$ cat src/rtl/mux_n_skid_pkg.sv
// Shared types and constants for the N-way selector with skid stage.
// Holds the occupancy encoding, default sizing and the select-width derivation.
// No logic of its own; imported by mux_n_comb and mux_n_skid.
package mux_n_skid_pkg;

    typedef enum logic [1:0] {
        ST_EMPTY = 2'd0,
        ST_ONE   = 2'd1,
        ST_FULL  = 2'd2
    } skid_state_e;

    localparam int DEF_WIDTH = 32;
    localparam int DEF_N_IN  = 4;

    function automatic int calc_sel_w(input int n);
        return (n < 2) ? 1 : $clog2(n);
    endfunction

endpackage

$ cat src/rtl/mux_n_comb.sv
// Combinational N_IN:1 selector with out-of-range select detect.
// Latency: zero (purely combinational).
// Backpressure: none; the caller decides when the result is captured.
module mux_n_comb
    import mux_n_skid_pkg::*;
#(
    parameter int WIDTH = DEF_WIDTH,
    parameter int N_IN  = DEF_N_IN,
    parameter int SEL_W = calc_sel_w(N_IN)
) (
    input  logic [N_IN*WIDTH-1:0] in_data,
    input  logic [SEL_W-1:0]      sel,
    output logic [WIDTH-1:0]      out_data,
    output logic                  out_of_range
);

    // An unmatched select yields zero data and raises the flag.
    always_comb begin
        out_data     = '0;
        out_of_range = 1'b1;
        for (int k = 0; k < N_IN; k++) begin
            if (sel == SEL_W'(k)) begin
                out_data     = in_data[k*WIDTH +: WIDTH];
                out_of_range = 1'b0;
            end
        end
    end

endmodule

$ cat src/rtl/mux_n_skid.sv
// N-way WIDTH-bit selector feeding a 2-entry registered skid stage (main + skid).
// Latency: one cycle from accept to out_valid; 1 transfer/cycle while out_ready=1.
// Backpressure: in_ready is registered and drops only when both entries are held.
module mux_n_skid
    import mux_n_skid_pkg::*;
#(
    parameter int WIDTH = DEF_WIDTH,
    parameter int N_IN  = DEF_N_IN,
    parameter int SEL_W = calc_sel_w(N_IN)
) (
    input  logic                  clk,
    input  logic                  rst_n,
    input  logic [N_IN*WIDTH-1:0] in_data,
    input  logic [SEL_W-1:0]      in_sel,
    input  logic                  in_valid,
    output logic                  in_ready,
    input  logic                  flush,
    output logic [WIDTH-1:0]      out_data,
    output logic [SEL_W-1:0]      out_sel,
    output logic                  out_valid,
    input  logic                  out_ready,
    output logic                  sel_err
);

    skid_state_e       state_q, state_d;
    logic [WIDTH-1:0]  main_dat, skid_dat, sel_dat;
    logic [SEL_W-1:0]  main_sel, skid_sel;
    logic              in_ready_q, sel_err_q, sel_oor;
    logic              in_fire, out_fire;
    logic              load_main, load_skid, main_from_skid;

    mux_n_comb #(
        .WIDTH (WIDTH),
        .N_IN  (N_IN),
        .SEL_W (SEL_W)
    ) u_sel (
        .in_data      (in_data),
        .sel          (in_sel),
        .out_data     (sel_dat),
        .out_of_range (sel_oor)
    );

    assign in_fire  = in_valid & in_ready_q;
    assign out_fire = out_valid & out_ready;

    always_comb begin
        state_d        = state_q;
        load_main      = 1'b0;
        load_skid      = 1'b0;
        main_from_skid = 1'b0;
        if (flush) begin
            state_d = ST_EMPTY;
        end else begin
            case (state_q)
                ST_EMPTY: begin
                    if (in_fire) begin
                        state_d   = ST_ONE;
                        load_main = 1'b1;
                    end
                end
                ST_ONE: begin
                    if (in_fire && !out_fire) begin
                        state_d   = ST_FULL;
                        load_skid = 1'b1;
                    end else if (!in_fire && out_fire) begin
                        state_d = ST_EMPTY;
                    end else if (in_fire && out_fire) begin
                        load_main = 1'b1;
                    end
                end
                ST_FULL: begin
                    if (out_fire) begin
                        state_d        = ST_ONE;
                        main_from_skid = 1'b1;
                    end
                end
                default: state_d = ST_EMPTY;
            endcase
        end
    end

    always_ff @(posedge clk or negedge rst_n) begin
        if (!rst_n) begin
            state_q    <= ST_EMPTY;
            in_ready_q <= 1'b1;
        end else begin
            state_q    <= state_d;
            in_ready_q <= (state_d != ST_FULL);
        end
    end

    // Data is left untouched by flush; only occupancy is cleared.
    always_ff @(posedge clk or negedge rst_n) begin
        if (!rst_n) begin
            main_dat <= '0;
            main_sel <= '0;
            skid_dat <= '0;
            skid_sel <= '0;
        end else begin
            if (load_main) begin
                main_dat <= sel_dat;
                main_sel <= in_sel;
            end else if (main_from_skid) begin
                main_dat <= skid_dat;
                main_sel <= skid_sel;
            end
            if (load_skid) begin
                skid_dat <= sel_dat;
                skid_sel <= in_sel;
            end
        end
    end

    // Sticky error: any completed upstream handshake with a bad select counts.
    always_ff @(posedge clk or negedge rst_n) begin
        if (!rst_n) begin
            sel_err_q <= 1'b0;
        end else if (in_fire && sel_oor) begin
            sel_err_q <= 1'b1;
        end
    end

    assign out_valid = (state_q != ST_EMPTY);
    assign out_data  = main_dat;
    assign out_sel   = main_sel;
    assign in_ready  = in_ready_q;
    assign sel_err   = sel_err_q;

endmodule

$ cat config.mk
export PLATFORM = asap7
export DESIGN_NAME = mux_n_skid
export DESIGN_NICKNAME = d
export VERILOG_FILES = /design/src/rtl/mux_n_skid_pkg.sv /design/src/rtl/mux_n_comb.sv /design/src/rtl/mux_n_skid.sv
export SDC_FILE = /design/constraint.sdc
export NUM_CORES = 1
export LEC_CHECK = 0
export ABC_AREA = 1
export BUFFER_PORTS_ARGS = -buffer_cell BUFx2_ASAP7_75t_R
export CAP_MARGIN = 20
export CORE_MARGIN = 1
export CORE_UTILIZATION = 55
export CORNER = WC
export CTS_CLUSTER_DIAMETER = 20
export DETAILED_ROUTE_END_ITERATION = 8
export PLACE_DENSITY = 0.81
export SLEW_MARGIN = 20
export SYNTH_ARGS = -nofsm -noshare
export SYNTH_HDL_FRONTEND = slang
export SYNTH_HIERARCHICAL = 1
export SYNTH_MINIMUM_KEEP_SIZE = 0
export SYNTH_SLANG_ARGS = --single-unit
$ cat constraint.sdc
# times in ps, capacitances in fF
create_clock -name clk -period 415 [get_ports clk]
set_input_delay 41.5 -clock clk [delete_from_list [all_inputs] [get_ports clk]]
set_output_delay 41.5 -clock clk [all_outputs]
set_load 2 [all_outputs]
==> impl_metrics.toml, run 1 <==
[run_status]
status = "finished clean"

[route]
vias_per_cell = 6.13
route.detailed.drc = 0
route.m4.wl_um = 230
via_count = 6672
dr.pass1.iters = 4
wl_per_cell_um = 1.75
ant_nets = 0
wirelength_um = 1900
m3_length_um = 806
first_iter_violations = 137
m2_length_um = 744

[critical_path]
cp_data_required_time_ps = 473
endpoint_kind = "flop"
cp_max_fo = 30
critPathArrivalTime_ps = 436
slowest_stage = "DFFASRHQNx1"
critical_path.startpoint_type = "flop"
path_cells = "INVx1, AND3x1, AND2x2, BUFx6f, NAND2x1, OAI21x1"
crit_type = "flop to flop"
slowest_delay_ps = 108

[clock_network]
cts_resized = 0
cts.sinks = 72
clkLatencyLatePin_ps = 90
cts_max_level = 3
clock_path_buffers = 2
cts.clk_slew.worst_paths_ps = 31
cts_tree = "done"
cts-root-buf = "BUFx4"
numCtsBuffers = 9

[sta]
relSlewSlack_pct = 36.2
fin_setup_tns_ps = 0
finalCritPeriodShare_pct = 91.2
setup_violations = 0
drv_slew = 0
timing.fmax_mhz = 2640
hold_violations = 0
rsz0062_at_grt = "false"
fin_hold_ws_ps = 16.5
fin_skew_ps = 5.11
worst_pin_slew_ps = 204
min_period_ps = 378

[final_layout]
syn2layout_area_growth_pct = 16.3
finish.utilization_pct = 65.9
drive_gt1_share_pct = 33.4
fillerInstances = 963
antenna_cells = 0
regArea_um2 = 27.3
multiInputGateArea_um2 = 58.0
final_nets = 1122

[synthesis]
syn_area_per_cell_um2 = 0.135
synth_area_leaders = "DFFASRHQNx1 (27%), NOR3x1 (12%), OAI21x1 (8.0%), INVx1 (7.0%), NOR2x1 (7.0%)"
yosysTopAreaCell = "DFFASRHQNx1"
ys_warn_count = 33
seq_area_frac_synth_pct = 27.0
netlist_area_um2 = 101
synth_cells = 750
synth.top_cell.area_share_pct = 27.0
yosys.cell_types.count = 30
ys_ff_latch = 72

[die]
die_width_um = 15.6
num_rows = 49
start_util_pct = 56.7
die-height_um = 15.6
die_area_um2 = 242
coreArea_um2 = 179
ios = 172

[grt]
grt_remaining_overflow = 0
grt_pass1_vias = 6511
grt_pass1_wl_um = 3140
grt_max_degree = 35
grt_use_total_pct = 9.94

[power]
power.density_mw_per_mm2 = 4680
leakage_nw = 1080
irDropWorstVdd_uv = 1730
p_total_mw = 0.551

[placed_design]
place.gp.congestion = 0.570
io_buffer_count = 171
dp_hpwl_um = 1560

[flow_run]
cap_violations = 0

[worst_hold_path]
hp-class = "input port to async pin"
layer usage:
metal	up-vias	GRT usage [%]	part of all wire, %
M7	-	0	0
M6	0	0	0
M5	0	4.27	6.3
M4	104	3.64	12
M3	412	16.8	42
M2	3474	24.7	39
M1	2682	-	-
through the flow:
stage / cells / instance area, µm² / setup slack (ps)
6_report: 1089 / 118 / 36.7
5_1_grt: 1089 / 118 / 28.6
4_1_cts: 1089 / 118 / 41.0
3_5_place_dp: 1070 / 116 / 43.6
3_3_place_gp: 1070 / 116 / 48.9
2_1_floorplan: 821 / 104 / 41.0
logic make-up (layout without fill, tap and decap cells):
logic type	after synthesis	after routing	synth area share (%)
buffers and inverters	229	399	15.7
DFF	72	72	27.0
other	2	73	0.0864
and+or+nand+nor	339	339	45.0
AOI/OAI and AO/OA	108	108	12.3
synthesized netlist by cell type (all sizes together):
cell type,instances
AND2,1
OA21,2
NOR3,97
OAI21,69
AO21,3
NAND2,68
AND3,34
DFFASRHQN,72
INV,175
NOR2,102
AND4,1
AOI21,34
NAND3,36
TIEHI,1
BUF,54
TIELO,1
final cells by class:
type                            count  area share, %
Clock buffer                       15           1.33
Sequential cell                    72           23.2
Timing Repair Buffer              209           14.4
Tie cell                           73           2.71
Inverter                          175           6.71
Multi-Input combinational cell    447           49.3
Tap cell                           98           2.43
critical path: cells and delay by family, from the launching register on:
kind / cells / cell delay (ps)
AO/OA/AOI/OAI: 1 / 16
buffers and inverters: 2 / 91
AND/OR/NAND/NOR: 3 / 117
flip-flops: 1 / 108
registers in the layout, summed over array words and instances, names as in the netlist:
register and flops:
skid_dat 32, sel_err 1, out_data 32, skid_sel 2
in_ready 1, out_sel 2, state_q 2
worst paths after layout:
check / start / end / slack, ps / cells after the start
setup / recovery: state_q[0]$_DFF_PN0_ / skid_dat[11]$_DFFE_PN0P_ / 37 / 6
hold / removal: rst_n / out_data[15]$_DFFE_PN0P_ / 16 / 4
setup reg to reg: state_q[0]$_DFF_PN0_ / skid_dat[11]$_DFFE_PN0P_ / 37 / 6
hold reg to reg: skid_dat[20]$_DFFE_PN0P_ / skid_dat[20]$_DFFE_PN0P_ / 81 / 1
max in group asynchronous: rst_n / skid_dat[11]$_DFFE_PN0P_ / 254 / 5
min in group clk: out_ready / state_q[1]$_DFF_PN0_ / 18 / 3
cells in the final DEF, fill, tap and decap left out:
cell and instances:
NAND2x1 35, NAND3x2 1, AND3x1 18, NOR2x2 21, INVx1 162, TIELOx1 1, NOR3x2 20, TIEHIx1 72
BUFx4 9, INVx4 2, DFFASRHQNx1 72, AOI21x1 34, BUFx2 183, AO21x1 3, NOR2x1 81, AND3x2 16
AND2x2 1, INVx2 11, BUFx8 2, AND4x1 1, BUFx6f 18, OA21x2 2, NAND3x1 35, NOR3x1 77
BUFx3 6, BUFx5 6, OAI21x1 69, NAND2x2 33
where the power goes:
group	internal (mW)	switching (mW)	leakage [nW]
sequential	0.199	0.0234	177
clock	0.0503	0.0511	25.2
combinational	0.0923	0.134	879
repair_timing:
action,CTS,global route
hold endpoints to repair,33,0
setup buffers,0,0
hold buffers,4,0
endpoints found under the setup margin,0,0
Note: power is estimated with default switching activity, not from simulation.
==> run 2: changes to the inputs <==
--- a/config.mk
+++ b/config.mk
@@ -13,10 +13,8 @@
 export CORNER = WC
 export CTS_CLUSTER_DIAMETER = 20
 export DETAILED_ROUTE_END_ITERATION = 8
-export PLACE_DENSITY = 0.81
+export PLACE_DENSITY = 0.83
 export SLEW_MARGIN = 20
 export SYNTH_ARGS = -nofsm -noshare
 export SYNTH_HDL_FRONTEND = slang
-export SYNTH_HIERARCHICAL = 1
-export SYNTH_MINIMUM_KEEP_SIZE = 0
 export SYNTH_SLANG_ARGS = --single-unit
==> constraint.sdc (replaced) <==
# times in ps, capacitances in fF
create_clock -name clk -period 410 [get_ports clk]
set_input_delay 41 -clock clk [delete_from_list [all_inputs] [get_ports clk]]
set_output_delay 41 -clock clk [all_outputs]
set_load 2 [all_outputs]
==> impl_metrics.toml, run 2 <==
[run_status]
status = "finished clean"

[route]
route.m4.wl_um = 227
m3_length_um = 931
ant_nets = 0
wirelength_um = 1910
first_iter_violations = 168
route.detailed.drc = 0
wl_per_cell_um = 2.02
vias_per_cell = 6.84
m2_length_um = 649
via_count = 6488
dr.pass1.iters = 4

[critical_path]
endpoint_kind = "flop"
critical_path.startpoint_type = "flop"
path_cells = "INVx2, NAND2x1, NOR2x2, BUFx2, AOI22x1, OAI21x1"
cp_data_required_time_ps = 470
critPathArrivalTime_ps = 452
cp_max_fo = 17
crit_type = "flop to flop"
slowest_stage = "DFFASRHQNx1"
slowest_delay_ps = 109

[synthesis]
seq_area_frac_synth_pct = 30.2
synth_cells = 618
ys.flop_type = "DFFASRHQNx1"
synth-compound-area-share_pct = 18.7
syn_area_per_cell_um2 = 0.144
synth.top_cell.area_share_pct = 30.2
ys_ff_latch = 71
synth-xor-area-share_pct = 0
yosys.cell_types.count = 26
synth_comb_area_leader = "simple AND/OR/NAND/NOR gates"
netlist_area_um2 = 89.0
synthArstFlopShare_pct = 100
synth_fa_ha_area_share_pct = 0
yosys.cell_count.top_type = "NAND3x1"
synth_commonest_cells = "NAND3x1 (130), NAND2x1 (104), OAI21x1 (97)"
yosysTopAreaCell = "DFFASRHQNx1"
ys_warn_count = 1
synth_area_leaders = "DFFASRHQNx1 (30%), NAND3x1 (23%), OAI21x1 (13%), NAND2x1 (10%), NOR3x1 (5.8%)"
synth-simple-area-share_pct = 41.3

[clock_network]
cts_max_level = 3
numCtsBuffers = 9
cts.clk_slew.worst_paths_ps = 35
clock_path_buffers = 2
cts-root-buf = "BUFx4"
cts.sinks = 71
clkLatencyLatePin_ps = 90
cts_tree = "done"

[sta]
fin_hold_ws_ps = 16.7
relSlewSlack_pct = 40.5
fin_skew_ps = 5.65
hold_violations = 0
timing.fmax_mhz = 2550
rsz0062_at_grt = "false"
fin_setup_tns_ps = 0
worst_pin_slew_ps = 191
drv_slew = 0
min_period_ps = 392
finalCritPeriodShare_pct = 95.7
setup_violations = 0

[die]
num_rows = 46
coreArea_um2 = 158
die_area_um2 = 217
die_width_um = 14.7
die-height_um = 14.7
ios = 172
start_util_pct = 56.5

[final_layout]
layout_common_cells = "BUFx2 (180), NAND3x1 (130), NAND2x1 (104)"
final_nets = 987
drive_gt1_share_pct = 27.9
syn2layout_area_growth_pct = 21.4
fillerInstances = 786
finish.utilization_pct = 68.6
layout_commonest_cell = "BUFx2"
final_cells = 949
antenna_cells = 0

[grt]
grt_max_degree = 40
grt_pass1_vias = 6497
grt_pass1_wl_um = 3060
grt_remaining_overflow = 0
grt_use_total_pct = 11.0

[flow_run]
cap_violations = 0

[placed_design]
dp.cells = 927
io_buffer_count = 170
place.gp.congestion = 0.554
dp_hpwl_um = 1500

[worst_hold_path]
hp-class = "input port to flop"

[power]
power.density_mw_per_mm2 = 5390
leakage_nw = 923
irDropWorstVdd_uv = 1970
## run 2: cell count changes after synthesis, sizes merged, moves of 28 or more
cell,delta
INV,-97
AND3,-34
NOR2,-94
AOI21,-33
NAND3,+94
OAI21,+28
NOR3,-64
NAND2,+38
AOI22,+32
## run 2: per-layer routing
layer  vias up  part of all wire [%]  GRT usage, %
M1        2450                     -             -
M2        3488                    34          24.0
M3         451                    49          22.5
M4          99                    12          3.22
M5           0                   5.6          4.38
M6           0                     0             0
M7           -                     0             0
## run 2: worst paths after layout
check                                    startpoint                       end  slack (ps)  cells after the start
setup reg to reg               state_q[1]$_DFF_PN0_  out_data[10]$_DFFE_PN0P_          18                      6
hold reg to reg            skid_dat[24]$_DFFE_PN0P_  skid_dat[24]$_DFFE_PN0P_          81                      1
max in group asynchronous                     rst_n   out_data[5]$_DFFE_PN0P_         263                      4
min in group asynchronous                     rst_n  out_data[13]$_DFFE_PN0P_          17                      3
setup / recovery               state_q[1]$_DFF_PN0_  out_data[10]$_DFFE_PN0P_          18                      6
hold / removal                          in_data[19]  skid_dat[19]$_DFFE_PN0P_          17                      5
## run 2: critical path: cells and delay by family (launching register included)
kind,cells,cell delay (ps)
compound gates,2,67
buf+inv,2,122
flops,1,109
simple gates,2,56
## run 2: what timing repair did
action,CTS,global route
endpoints found under the hold margin,39,0
setup buffers,0,0
hold buffers,6,0
gates resized for setup,0,0
## run 2: logic make-up (layout without fill, tap and decap cells)
| group | Yosys count | in the layout |
|---|---|---|
| DFF | 71 | 71 |
| and+or+nand+nor | 279 | 279 |
| buffers and inverters | 131 | 300 |
| other | 2 | 72 |
| AOI/OAI and AO/OA | 135 | 135 |
## run 2: cell type report
| cell class | count | area, µm² | area share, % |
|---|---|---|---|
| Clock buffer | 15 | 1.90 | 1.75 |
| Clock inverter | 1 | 0.0875 | 0.0809 |
| Inverter | 78 | 3.56 | 3.29 |
| Multi-Input combinational cell | 414 | 53.4 | 49.4 |
| Sequential cell | 71 | 26.9 | 24.9 |
| Tap cell | 92 | 2.68 | 2.48 |
| Tie cell | 72 | 3.15 | 2.91 |
| Timing Repair Buffer | 206 | 16.4 | 15.1 |
## run 2: per-stage QoR
stage	worst slack [ps]	total power [mW]	area, µm²
6_report	17.6	0.583	108
5_1_grt	1.16	0.603	108
4_1_cts	17.0	0.584	108
3_5_place_dp	20.1	0.464	106
3_3_place_gp	30.0	0.459	106
2_1_floorplan	32.8	0.401	92.1
## run 2: power by group
part           switching [mW]  internal, mW
clock network          0.0553        0.0671
logic                   0.136        0.0875
registers              0.0270         0.209
